### src/rtl/alu_issue_stage.sv
// rtl/alu_issue_stage.sv - issue/capture stage wrapping the 4-bit combinational ALU
module alu_issue_stage #(
    parameter int SETTLE_CYCLES = 1
) (
    input  logic       clk,
    input  logic       reset,
    input  logic       in_valid,
    output logic       in_ready,
    input  logic [2:0] in_op,
    input  logic [3:0] in_a,
    input  logic [3:0] in_b,
    output logic [3:0] alu_a,
    output logic [3:0] alu_b,
    output logic       alu_l,
    output logic       alu_m,
    output logic       alu_n,
    input  logic [3:0] alu_s,
    output logic       out_valid,
    input  logic       out_ready,
    output logic [3:0] out_result,
    output logic [2:0] out_op,
    output logic       out_zero,
    output logic       out_err
);

    typedef enum logic [1:0] {IDLE, SETTLE, DONE} state_t;

    localparam logic [3:0] CNT_INIT = 4'(SETTLE_CYCLES - 1);
    localparam logic [2:0] OP_RSVD  = 3'b111;

    state_t     state_q, state_d;
    logic [3:0] cnt_q, cnt_d;
    logic [3:0] a_q, a_d, b_q, b_d;
    logic [2:0] op_q, op_d;
    logic [3:0] res_q, res_d;
    logic [2:0] rop_q, rop_d;
    logic       zero_q, zero_d;
    logic       err_q, err_d;
    logic       accept;

    // DONE with out_ready releases the held result and may accept on the same edge.
    assign in_ready = (state_q == IDLE) || ((state_q == DONE) && out_ready);
    assign accept   = in_valid && in_ready;

    always_comb begin
        state_d = state_q;
        cnt_d   = cnt_q;
        a_d     = a_q;
        b_d     = b_q;
        op_d    = op_q;
        res_d   = res_q;
        rop_d   = rop_q;
        zero_d  = zero_q;
        err_d   = err_q;

        case (state_q)
            IDLE: begin
                if (accept) state_d = SETTLE;
            end
            SETTLE: begin
                if (cnt_q != 4'd0) begin
                    cnt_d = cnt_q - 4'd1;
                end else begin
                    state_d = DONE;
                    rop_d   = op_q;
                    if (op_q == OP_RSVD) begin
                        res_d  = 4'd0;
                        zero_d = 1'b1;
                        err_d  = 1'b1;
                    end else begin
                        res_d  = alu_s;
                        zero_d = (alu_s == 4'd0);
                        err_d  = 1'b0;
                    end
                end
            end
            DONE: begin
                if (out_ready) state_d = in_valid ? SETTLE : IDLE;
            end
            default: state_d = IDLE;
        endcase

        if (accept) begin
            a_d   = in_a;
            b_d   = in_b;
            op_d  = in_op;
            cnt_d = CNT_INIT;
        end
    end

    always_ff @(posedge clk) begin
        if (reset) begin
            state_q <= IDLE;
            cnt_q   <= 4'd0;
            a_q     <= 4'd0;
            b_q     <= 4'd0;
            op_q    <= 3'd0;
            res_q   <= 4'd0;
            rop_q   <= 3'd0;
            zero_q  <= 1'b0;
            err_q   <= 1'b0;
        end else begin
            state_q <= state_d;
            cnt_q   <= cnt_d;
            a_q     <= a_d;
            b_q     <= b_d;
            op_q    <= op_d;
            res_q   <= res_d;
            rop_q   <= rop_d;
            zero_q  <= zero_d;
            err_q   <= err_d;
        end
    end

    assign alu_a      = a_q;
    assign alu_b      = b_q;
    assign alu_l      = op_q[2];
    assign alu_m      = op_q[1];
    assign alu_n      = op_q[0];
    assign out_valid  = (state_q == DONE);
    assign out_result = res_q;
    assign out_op     = rop_q;
    assign out_zero   = zero_q;
    assign out_err    = err_q;

endmodule

### config.mk
export PLATFORM = ihp-sg13g2
export DESIGN_NAME = alu_issue_stage
export DESIGN_NICKNAME = d
export VERILOG_FILES = /design/src/rtl/alu_issue_stage.sv
export SDC_FILE = /design/constraint.sdc
export NUM_CORES = 1
export LEC_CHECK = 0
export BUFFER_PORTS_ARGS = -buffer_cell sg13g2_buf_4
export CELL_PAD_IN_SITES_DETAIL_PLACEMENT = 1
export CELL_PAD_IN_SITES_GLOBAL_PLACEMENT = 1
export CORE_ASPECT_RATIO = 1.25
export CORE_MARGIN = 22
export CORE_UTILIZATION = 36
export CTS_CLUSTER_DIAMETER = 60
export DETAILED_ROUTE_END_ITERATION = 7
export HOLD_SLACK_MARGIN = 0.05
export PLACE_DENSITY = 0.79
export SYNTH_ARGS = -nofsm -noshare
export SYNTH_HDL_FRONTEND = slang
export SYNTH_SLANG_ARGS = --single-unit
### constraint.sdc
create_clock -name clk -period 1.1 [get_ports clk]
set_clock_uncertainty 0.15 [all_clocks]
set_input_delay 0.11 -clock clk [delete_from_list [all_inputs] [get_ports clk]]
set_output_delay 0.11 -clock clk [all_outputs]
set_load 0.03 [all_outputs]
==> results of run 1 <==
==> how the worst max path moves through the flow <==
stage | start | end | slack (ns)
2_1_floorplan | cnt_q[2]$_SDFFE_PP0P_ | out_err$_SDFFE_PP0P_ | -0.02
3_3_place_gp | cnt_q[2]$_SDFFE_PP0P_ | out_result[0]$_SDFFE_PP0P_ | 0.03
3_5_place_dp | cnt_q[3]$_SDFFE_PP0P_ | out_result[0]$_SDFFE_PP0P_ | -0.04
4_1_cts | state_q[1]$_SDFFE_PP0P_ | out_result[0]$_SDFFE_PP0P_ | 0.001
5_1_grt | cnt_q[1]$_SDFFE_PP0P_ | out_result[0]$_SDFFE_PP0P_ | -0.10
6_report | cnt_q[1]$_SDFFE_PP0P_ | out_result[0]$_SDFFE_PP0P_ | -0.04
==> routing by layer <==
metal	up-vias	GRT usage, %	share of wire (%)
Metal5	-	0	0
Metal4	0	0	2.6
Metal3	25	6.549	36
Metal2	498	15.19	61
Metal1	619	-	-
==> synthesized netlist by cell type <==
library cell | n | area (µm²)
nand3_1 | 6 | 54.43
dfrbpq_1 | 26 | 1274
nand2b_1 | 11 | 99.79
inv_1 | 5 | 27.22
nand2b_2 | 1 | 14.52
or2_1 | 1 | 9.072
mux2_2 | 1 | 19.96
or4_2 | 1 | 16.33
or3_1 | 1 | 12.70
nor3_1 | 2 | 18.14
nor4_1 | 2 | 21.77
tiehi | 1 | 7.258
and3_1 | 1 | 12.70
buf_8 | 1 | 23.59
nor2_1 | 3 | 21.77
nand2_1 | 26 | 188.7
nor3_2 | 1 | 16.33
a21oi_1 | 25 | 226.8
nor2b_1 | 2 | 18.14
buf_1 | 4 | 29.03
o21ai_1 | 3 | 27.22
==> sequential cells by signal, indices dropped and copies added, names as in the netlist <==
register,flops
op_q,3
out_op,3
out_zero,1
out_result,4
alu_a,4
out_err,1
alu_b,4
cnt_q,4
state_q,2
==> cell type report <==
| cell class | instances | area (µm²) | area share [%] |
|---|---|---|---|
| clock inverter | 2 | 10.89 | 0.3205 |
| inverter | 5 | 27.22 | 0.8013 |
| clock buffer | 5 | 72.58 | 2.137 |
| timing repair buffer | 79 | 1038 | 30.56 |
| multi-input combinational | 87 | 778.4 | 22.92 |
| tie | 26 | 188.7 | 5.556 |
| sequential | 26 | 1281 | 37.71 |
==> metrics by stage <==
step | instances | setup TNS (ns) | setup WS [ns]
3_5_place_dp | 199 | -0.09625 | -0.03935
2_1_floorplan | 149 | -0.02027 | -0.02027
3_3_place_gp | 199 | 0 | 0.02514
4_1_cts | 227 | 0 | 0.001259
5_1_grt | 230 | -0.7702 | -0.1035
6_report | 230 | -0.1801 | -0.03545
==> cell families (layout without fill, tap and decap cells) <==
kind of cell,count (synthesis),count (layout)
simple gates,58,58
compound gates,28,28
flops,26,26
buf+inv,10,91
other cells,1,26
mux,1,1
==> repair_timing <==
action	in CTS	in global routing
setup endpoints to repair	6	11
hold endpoints to repair	21	0
resized for setup	3	1
setup buffers	4	4
hold buffers	17	0
pin swaps	1	5
cloned	0	0
==> worst max-delay path, cell delays in order, from the launching register on <==
cell	delay (ns)
dfrbpq_2	0.19
or3_1	0.17
nor3_2	0.15
buf_2	0.15
nand3_1	0.10
a21oi_1	0.10
==> power by group through the flow <==
stage | clock, µW | combinational [µW] | sequential (µW)
detailed placement | 0 | 222 | 1360
finish | 376 | 268 | 1340
CTS | 389 | 265 | 1340
global route | 428 | 290 | 1340
global placement | 0 | 217 | 1360
floorplan | 0 | 81.4 | 1380
==> impl_results.md, run 1 <==
- Outcome: finished, violations left
- Failing checks: negative setup slack
- Seq pwr share: 67.6%
- Initial core utilization: 37.48%
- Routed length on Metal4: 135 µm
- Worst skew pair latency: 0.20 ns
- Clk pwr share: 18.9%
- Final instance area: 3397 µm²
- Clock slew at reported path FFs: 0.05 ns
- Min Tclk post-route: 1.135 ns
- Fin util: 59.50%
- CP Capture Type: register
- Mapped cell area: 2139 µm²
- Area Overhead vs Synth: 58.78%
- Largest family of logic cells by synthesized area: simple AND/OR/NAND/NOR gates
- CP Class: reg -> reg
- Sink Count: 26
- WL/cell: 22.83 µm
- Crit Path Max Fanout: 8
- Starting DRC count in detailed routing: 63
- Max_slew headroom: 93.58%
- Final hold slack: 0.1018 ns
- Mux cell area share after synthesis: 0.9330%
- Final Hold Fails: 0
- N_taps: 0
- Fmax achieved: 0.8807 GHz
- Final #Nets: 249
- Routability cong.: 0.4961
- Leak: 0.1471 µW
- CTS tree: done
- Overflow after GRT: 0
- Flop2flop setup slack: -0.04 ns
- CTS buffer count: 5
- Worst r2r path cells: 5
- Core Footprint: 5708 µm²
- RSZ-0062 raised after global routing: true
- Clk root buf: buf_4
- Period Utilization, post-route: 103.2%
- Internal Pwr Total: 1639 µW
- Post-synthesis simple-gate area fraction: 23.58%
- Slew Limit Fails: 0
- Commonest non-fill, non-tap cell in the layout: buf_4
- Gr usage total: 5.194%
- Ratio of cells with drive above 1 in the final layout: 24.35%
- Hold wc startpoint: in_valid
- Sequential share of the synthesized area: 59.54%
- Hpwl dp: 4.042 mm
- # fillers: 383
- Vias: 1142
- Max-fanout violation count: 0
- Ys Warns: 1
- Worst-margin pin slew: 0.1610 ns
- Chip width: 112.9 µm
- CTS HTree Levels: 2
- Startpoint Class: register
- Io pins: 41
- Clk buf depth: 2
- DR WL Metal3: 1.888 mm
- VDD IR max: 6.493 mV
- Fin worst setup slack: -0.03545 ns
- Port bufs: 40
- Metal2 Wirelength: 3.227 mm
- DRC viols: 0
- Via/cell ratio: 4.965
- Combinational Power Share: 13.5%
- Die Span Y: 130.2 µm
- Switching Power: 344.1 µW
- Sw Share: 17.35%
- Total power: 1984 µW
- Compound-Gate Fraction of Synth Area: 11.87%
- RR Endpoint: out_result[0]$_SDFFE_PP0P_
- Antenna cells: 0
- Routed WL: 5.251 mm
- Arr. time, crit path: 1.05 ns
- Hold endpoint: alu_b[1]$_SDFFE_PP0P_
- Die area: 14700 µm²
- WP data required: 1.02 ns
- XOR/XNOR share of the synthesized area: 0%
- Seq cells post-synth: 26
- Power Dens Cells: 584.0 nW/µm²
- Mean post-synth cell area: 17.25 µm²
- Hold Crit Class: in -> reg
- Most frequent cells in the layout: buf_4 (45), nand2_1 (26), tiehi (26)
- Largest net degree at the start of global routing: 9
- First-pass GRT wire length: 8.215 mm
- DRT antenna net count: 0
- Pre-antenna DRT Iters: 4
- # rows: 22
- Max_cap viols: 0
- Vias in the first global route: 1209
- Distinct cell type count of the synthesized netlist: 21
- Initial antenna violation count: 0
- Area of placed instances: 2977 µm²
- Critical R2R Launch: cnt_q[1]$_SDFFE_PP0P_
- Final setup violation count: 7
- Hold depth: 4
- Mapped Cells: 124
Power figures use the tool's default switching activity.
==> run 2, diff against run 1 <==
--- a/config.mk
+++ b/config.mk
@@ -15,6 +15,7 @@
 export DETAILED_ROUTE_END_ITERATION = 7
 export HOLD_SLACK_MARGIN = 0.05
 export PLACE_DENSITY = 0.79
+export RECOVER_POWER = 100
 export SYNTH_ARGS = -nofsm -noshare
 export SYNTH_HDL_FRONTEND = slang
 export SYNTH_SLANG_ARGS = --single-unit
==> impl_results.md, run 2 (synthesis results as in run 1) <==
- Outcome: finished, violations left (unchanged)
- Failing checks: negative setup slack (unchanged)
- Clk pwr share: 19.3% (was 18.9%)
- First-pass GRT wire length: 8.215 mm (unchanged)
- Power Dens Cells: 604.2 nW/µm² (was 584.0 nW/µm²)
- Most frequent cells in the layout: buf_1 (39), nand2_1 (26), tiehi (26) (was buf_4 (45), nand2_1 (26), tiehi (26))
- Hold Crit Class: in -> reg (unchanged)
- Final setup violation count: 7 (unchanged)
- Crit Path Max Fanout: 8 (unchanged)
- Starting DRC count in detailed routing: 56 (was 63)
- Final #Nets: 249 (unchanged)
- Io pins: 41 (unchanged)
- Initial core utilization: 37.48% (unchanged)
- Internal Pwr Total: 1618 µW (was 1639 µW)
- Die Span Y: 130.2 µm (unchanged)
- Flop2flop setup slack: -0.04 ns (about the same)
- Worst-margin pin slew: 0.1613 ns (was 0.1610 ns)
- Chip width: 112.9 µm (unchanged)
- Total power: 1964 µW (was 1984 µW)
- WP data required: 1.02 ns (about the same)
- # rows: 22 (unchanged)
- WL/cell: 22.97 µm (was 22.83 µm)
- Clk root buf: buf_4 (unchanged)
- Area Overhead vs Synth: 51.99% (was 58.78%)
- Arr. time, crit path: 1.06 ns (was 1.05 ns)
- Critical Path Sink: out_result[0]$_SDFFE_PP0P_ (unchanged)
- Ratio of cells with drive above 1 in the final layout: 15.65% (was 24.35%)
- Clk buf depth: 2 (unchanged)
- Fmax achieved: 0.8778 GHz (was 0.8807 GHz)
- Routability cong.: 0.4961 (unchanged)
- Initial antenna violation count: 0 (unchanged)
- Final Hold Fails: 0 (unchanged)
- Sw Share: 17.61% (was 17.35%)
- Min Tclk post-route: 1.139 ns (was 1.135 ns)
- Via/cell ratio: 4.965 (unchanged)
- Port bufs: 40 (unchanged)
- Sink Count: 26 (unchanged)
- Routed WL: 5.282 mm (was 5.251 mm)
- RR Endpoint: out_result[0]$_SDFFE_PP0P_ (unchanged)
- Worst Setup Slack post-DPL: -0.03935 ns (unchanged)
- Seq pwr share: 68.1% (was 67.6%)
- Die area: 14700 µm² (unchanged)
- Vias in the first global route: 1209 (unchanged)
- RSZ-0062 raised after global routing: true (unchanged)
- Crit path from: cnt_q[1]$_SDFFE_PP0P_ (unchanged)
- CTS buffer count: 5 (unchanged)
- CTS HTree Levels: 2 (unchanged)
- Leak: 0.1509 µW (was 0.1471 µW)
- Vias: 1142 (unchanged)
- Period Utilization, post-route: 103.6% (was 103.2%)
- CP Capture Type: register (unchanged)
- DRT antenna net count: 0 (unchanged)
- Commonest non-fill, non-tap cell in the layout: buf_1 (was buf_4)
- Switching Power: 345.8 µW (was 344.1 µW)
- Largest net degree at the start of global routing: 9 (unchanged)
- Slew Limit Fails: 0 (unchanged)
- VDD IR max: 7.101 mV (was 6.493 mV)
- Critical R2R Launch: cnt_q[1]$_SDFFE_PP0P_ (unchanged)
- Pre-antenna DRT Iters: 4 (unchanged)
- DRC viols: 0 (unchanged)
- Max_cap viols: 0 (unchanged)
- Hold wc startpoint: in_valid (unchanged)
- Startpoint Class: register (unchanged)
- Antenna cells: 0 (unchanged)
- Max_slew headroom: 93.57% (was 93.58%)
- Hold depth: 4 (unchanged)
- Fin worst setup slack: -0.03919 ns (was -0.03545 ns)
- Overflow after GRT: 0 (unchanged)
- Max-fanout violation count: 0 (unchanged)
- CP Class: reg -> reg (unchanged)
- Combinational Power Share: 12.6% (was 13.5%)
- Core Footprint: 5708 µm² (unchanged)
- N_taps: 0 (unchanged)
- CTS tree: done (unchanged)
- Hpwl dp: 4.042 mm (unchanged)
- Gr usage total: 5.194% (unchanged)
- Worst r2r path cells: 5 (unchanged)
- Clock slew at reported path FFs: 0.05 ns (about the same)
- Worst skew pair latency: 0.20 ns (about the same)
-- run 2: through the flow --
step	hold slack [ns]	utilization [%]	instances	cell area [µm²]	TNS, ns
floorplan	0.01272	-	149	2324	-0.02027
global placement	0.1050	52.16	199	2977	0
detailed placement	0.1078	52.16	199	2977	-0.09625
CTS	0.09325	59.09	227	3373	0
global route	0.09216	56.96	230	3251	-0.7691
finish	0.09507	56.96	230	3251	-0.2105
-- run 2: worst min-delay path by stage --
stage	endpoint	slack, ns
3_5_place_dp	alu_b[2]$_SDFFE_PP0P_	0.11
5_1_grt	alu_b[1]$_SDFFE_PP0P_	0.09
6_report	alu_b[1]$_SDFFE_PP0P_	0.1
4_1_cts	alu_b[1]$_SDFFE_PP0P_	0.09
3_3_place_gp	alu_b[2]$_SDFFE_PP0P_	0.10
2_1_floorplan	alu_b[1]$_SDFFE_PP0P_	0.01
-- run 2: critical path, cell delays in order (launching register included) --
cell      delay, ns
dfrbpq_2       0.19
or3_1          0.17
nor3_2         0.15
buf_2          0.15
nand3_1        0.10
a21oi_1        0.09
-- run 2: what timing repair did --
item                                    4_1_cts  5_1_grt
pin swaps                                     1        5
endpoints found under the hold margin        21        0
hold buffers                                 17        0
setup buffers                                 4        4
endpoints found under the setup margin        6       11
gates resized for setup                       3        1
-- run 2: metal layers --
metal | wire [µm] | track usage [%] | share of wire, % | vias to the layer above
Metal3 | 1924 | 6.549 | 36 | 12
Metal5 | 0 | 0 | 0 | -
Metal4 | 47 | 0 | 0.89 | 0
Metal1 | - | - | - | 620
Metal2 | 3309 | 15.19 | 63 | 510
-- run 2: layout make-up --
| cell class | count | area [µm²] |
|---|---|---|
| Clock buffer | 5 | 72.58 |
| Clock inverter | 2 | 10.89 |
| Fill cell | 394 | 2457 |
| Inverter | 5 | 27.22 |
| Multi-Input combinational cell | 87 | 778.4 |
| Sequential cell | 26 | 1281 |
| Tie cell | 26 | 188.7 |
| Timing Repair Buffer | 79 | 892.7 |
-- run 2: power groups by stage --
stage	clock, µW	combinational (µW)	sequential, µW
detailed placement	0	222	1360
global route	428	269	1340
finish	379	247	1340
CTS	389	265	1340
global placement	0	217	1360
floorplan	0	81.4	1380
==> run 3, diff against run 2 <==
--- a/config.mk
+++ b/config.mk
@@ -10,12 +10,14 @@
 export CELL_PAD_IN_SITES_GLOBAL_PLACEMENT = 1
 export CORE_ASPECT_RATIO = 1.25
 export CORE_MARGIN = 22
-export CORE_UTILIZATION = 36
+export CORE_UTILIZATION = 39
 export CTS_CLUSTER_DIAMETER = 60
 export DETAILED_ROUTE_END_ITERATION = 7
 export HOLD_SLACK_MARGIN = 0.05
-export PLACE_DENSITY = 0.79
+export MAX_ROUTING_LAYER = Metal4
+export PLACE_DENSITY = 0.81
 export RECOVER_POWER = 100
+export SETUP_SLACK_MARGIN = 0.05
 export SYNTH_ARGS = -nofsm -noshare
 export SYNTH_HDL_FRONTEND = slang
 export SYNTH_SLANG_ARGS = --single-unit
==> constraint.sdc (replaced) <==
create_clock -name clk -period 1.15 [get_ports clk]
set_clock_uncertainty 0.15 [all_clocks]
set_input_delay 0.115 -clock clk [delete_from_list [all_inputs] [get_ports clk]]
set_output_delay 0.115 -clock clk [all_outputs]
set_load 0.03 [all_outputs]
==> impl_results.md, run 3 (synthesis results as in run 1) <==
- Power Dens Cells: 573.9 nW/µm² (was 604.2 nW/µm²)
- Metal2 Wirelength: 4.100 mm (was 3.309 mm)
- Io pins: 41 (unchanged)
- Largest net degree at the start of global routing: 9 (unchanged)
- N_taps: 0 (unchanged)
- Routed WL: 6.534 mm (was 5.282 mm)
- Final Hold Fails: 0 (unchanged)
- CP top delay family: simple AND/OR/NAND/NOR gates (unchanged)
- Final instance area: 3337 µm² (was 3251 µm²)
- Gr usage total: 8.655% (was 5.194%)
- Buf+Inv Stages, Crit Path: 1 (unchanged)
- Overflow after GRT: 0 (unchanged)
- Leak: 0.1137 µW (was 0.1509 µW)
- Final TNS setup: -0.2613 ns (was -0.2105 ns)
- WP data required: 1.07 ns (was 1.02 ns)
- Max-fanout violation count: 0 (unchanged)
- Initial core utilization: 40.98% (was 37.48%)
- Area of placed instances: 2972 µm² (was 2977 µm²)
- Critical Path Sink: out_result[2]$_SDFFE_PP0P_ (was out_result[0]$_SDFFE_PP0P_)
- Min Tclk post-route: 1.229 ns (was 1.139 ns)
- CTS tree: done (unchanged)
- CTS buffer count: 5 (unchanged)
- Pre-antenna DRT Iters: 4 (unchanged)
- Max_cap viols: 0 (unchanged)
- Critical R2R Launch: cnt_q[3]$_SDFFE_PP0P_ (was cnt_q[1]$_SDFFE_PP0P_)
- CTS HTree Levels: 2 (unchanged)
- CP Capture Type: register (unchanged)
- CP Class: reg -> reg (unchanged)
- Clock slew at reported path FFs: 0.05 ns (about the same)
- Routability cong.: 0.6543 (was 0.4961)
- RR Endpoint: out_result[2]$_SDFFE_PP0P_ (was out_result[0]$_SDFFE_PP0P_)
- Commonest non-fill, non-tap cell in the layout: buf_1 (unchanged)
- Ratio of cells with drive above 1 in the final layout: 20.00% (was 15.65%)
- Area Overhead vs Synth: 55.98% (was 51.99%)
- Chip width: 110.2 µm (was 112.9 µm)
- Via/cell ratio: 5.311 (was 4.965)
- DRT antenna net count: 0 (unchanged)
- Arr. time, crit path: 1.15 ns (was 1.06 ns)
- # rows: 21 (was 22)
- Initial antenna violation count: 0 (unchanged)
- Crit path from: cnt_q[3]$_SDFFE_PP0P_ (was cnt_q[1]$_SDFFE_PP0P_)
- Failing checks: negative setup slack (unchanged)
- Die area: 13980 µm² (was 14700 µm²)
- Worst-path cell chain: or3_1 > nor3_2 > buf_1 > nand3_1 > a21oi_1 (was or3_1 > nor3_2 > buf_2 > nand3_1 > a21oi_1)
- CP Depth: 5 (unchanged)
- First-pass GRT wire length: 9.122 mm (was 8.215 mm)
- Clk root buf: buf_4 (unchanged)
- Core Footprint: 5220 µm² (was 5708 µm²)
- Slew Limit Fails: 0 (unchanged)
- # fillers: 356 (was 394)
- Crit Path Max Fanout: 6 (was 8)
- Worst-margin pin slew: 0.2233 ns (was 0.1613 ns)
- Largest stage delay, worst path: 0.21 ns (was 0.19 ns)
- DRC viols: 0 (unchanged)
- Final setup violation count: 9 (was 7)
- Port bufs: 40 (unchanged)
- Antenna cells: 0 (unchanged)
- Outcome: finished, violations left (unchanged)
- Hold Crit Class: in -> reg (unchanged)
- VDD IR max: 6.349 mV (was 7.101 mV)
- Hpwl dp: 4.072 mm (was 4.042 mm)
- Flop2flop setup slack: -0.08 ns (was -0.04 ns)
- Sink Count: 26 (unchanged)
- Most frequent cells in the layout: buf_1 (41), tiehi (26), buf_4 (25) (was buf_1 (39), nand2_1 (26), tiehi (26))
- RSZ-0062 raised after global routing: true (unchanged)
- Startpoint Class: register (unchanged)
- Starting DRC count in detailed routing: 61 (was 56)
- Routed length on Metal4: 167 µm (was 47 µm)
- Period Utilization, post-route: 106.9% (was 103.6%)
- Max_slew headroom: 91.09% (was 93.57%)
- DR WL Metal3: 2.266 mm (was 1.924 mm)
- Vias: 1248 (was 1142)
- Fin worst setup slack: -0.07948 ns (was -0.03919 ns)
- Final #Nets: 254 (was 249)
- Worst r2r path cells: 5 (unchanged)
- Fmax achieved: 0.8134 GHz (was 0.8778 GHz)
- Die Span Y: 126.8 µm (was 130.2 µm)
- Worst skew pair latency: 0.20 ns (about the same)
- Clk buf depth: 2 (unchanged)
- Crit-path slowest cell: nor3_2 (was dfrbpq_2)
- WL/cell: 27.80 µm (was 22.97 µm)
- Vias in the first global route: 1284 (was 1209)
- Hold wc startpoint: in_valid (unchanged)
## run 3: cell count changes in the layout (fill, tap and decap cells not counted), sizes merged
cell | previous run | this run
buf | 67 | 72
## run 3: through the flow
step	setup slack (ns)	hold WS, ns	instances	power, µW	utilization [%]
after floorplan	0.02973	0.01772	149	1400	-
after global placement	0.05713	0.1159	198	1506	56.93
after detailed placement	0.009496	0.1200	198	1512	56.93
after CTS	0.03950	0.02117	226	1911	64.55
after global routing	-0.1383	0.06054	235	1984	63.92
final	-0.07948	0.06682	235	1915	63.92
## run 3: cell type report
| type | count | area (µm²) | share of cell area, % |
|---|---|---|---|
| Timing Repair Buffer | 84 | 948.9 | 28.44 |
| Sequential cell | 26 | 1283 | 38.44 |
| Clock inverter | 2 | 10.89 | 0.3263 |
| Multi-Input combinational cell | 87 | 805.6 | 24.14 |
| Tie cell | 26 | 188.7 | 5.655 |
| Inverter | 5 | 27.22 | 0.8157 |
| Clock buffer | 5 | 72.58 | 2.175 |
## run 3: power by group
part	switching [µW]	total, µW	internal (µW)
Combinational	136	262	126
Clock	205	372	166
Sequential	15.8	1280	1270
## run 3: what timing repair did
item,4_1_cts,5_1_grt
setup buffers,4,9
gates resized for setup,4,13
setup endpoints to repair,10,24
hold buffers,17,0
pin swaps,2,5
hold endpoints to repair,18,0
## run 3: how the worst min path moves through the flow
| stage | endpoint | slack (ns) | depth (start not counted) |
|---|---|---|---|
| global placement | alu_b[1]$_SDFFE_PP0P_ | 0.12 | 2 |
| CTS | state_q[0]$_SDFFE_PP0P_ | 0.02 | 3 |
| finish | alu_b[0]$_SDFFE_PP0P_ | 0.07 | 4 |
| global route | alu_b[0]$_SDFFE_PP0P_ | 0.06 | 4 |
| detailed placement | state_q[0]$_SDFFE_PP0P_ | 0.12 | 2 |
| floorplan | alu_b[1]$_SDFFE_PP0P_ | 0.02 | 1 |
## run 3: worst min-delay path: cells and delay by family
| kind | cells | cell delay (ns) |
|---|---|---|
| AOI/OAI and AO/OA | 1 | 0.05 |
| and+or+nand+nor | 2 | 0.17 |
| buffers and inverters | 1 | 0.06 |
## run 3: per-layer routing
layer   track usage [%]  vias to the layer above  share of wire, %
Metal1                -                      630                 -
Metal2            18.66                      595                63
Metal3            7.675                       23                35
Metal4                0                        0               2.6
Metal5                -                        -                 0
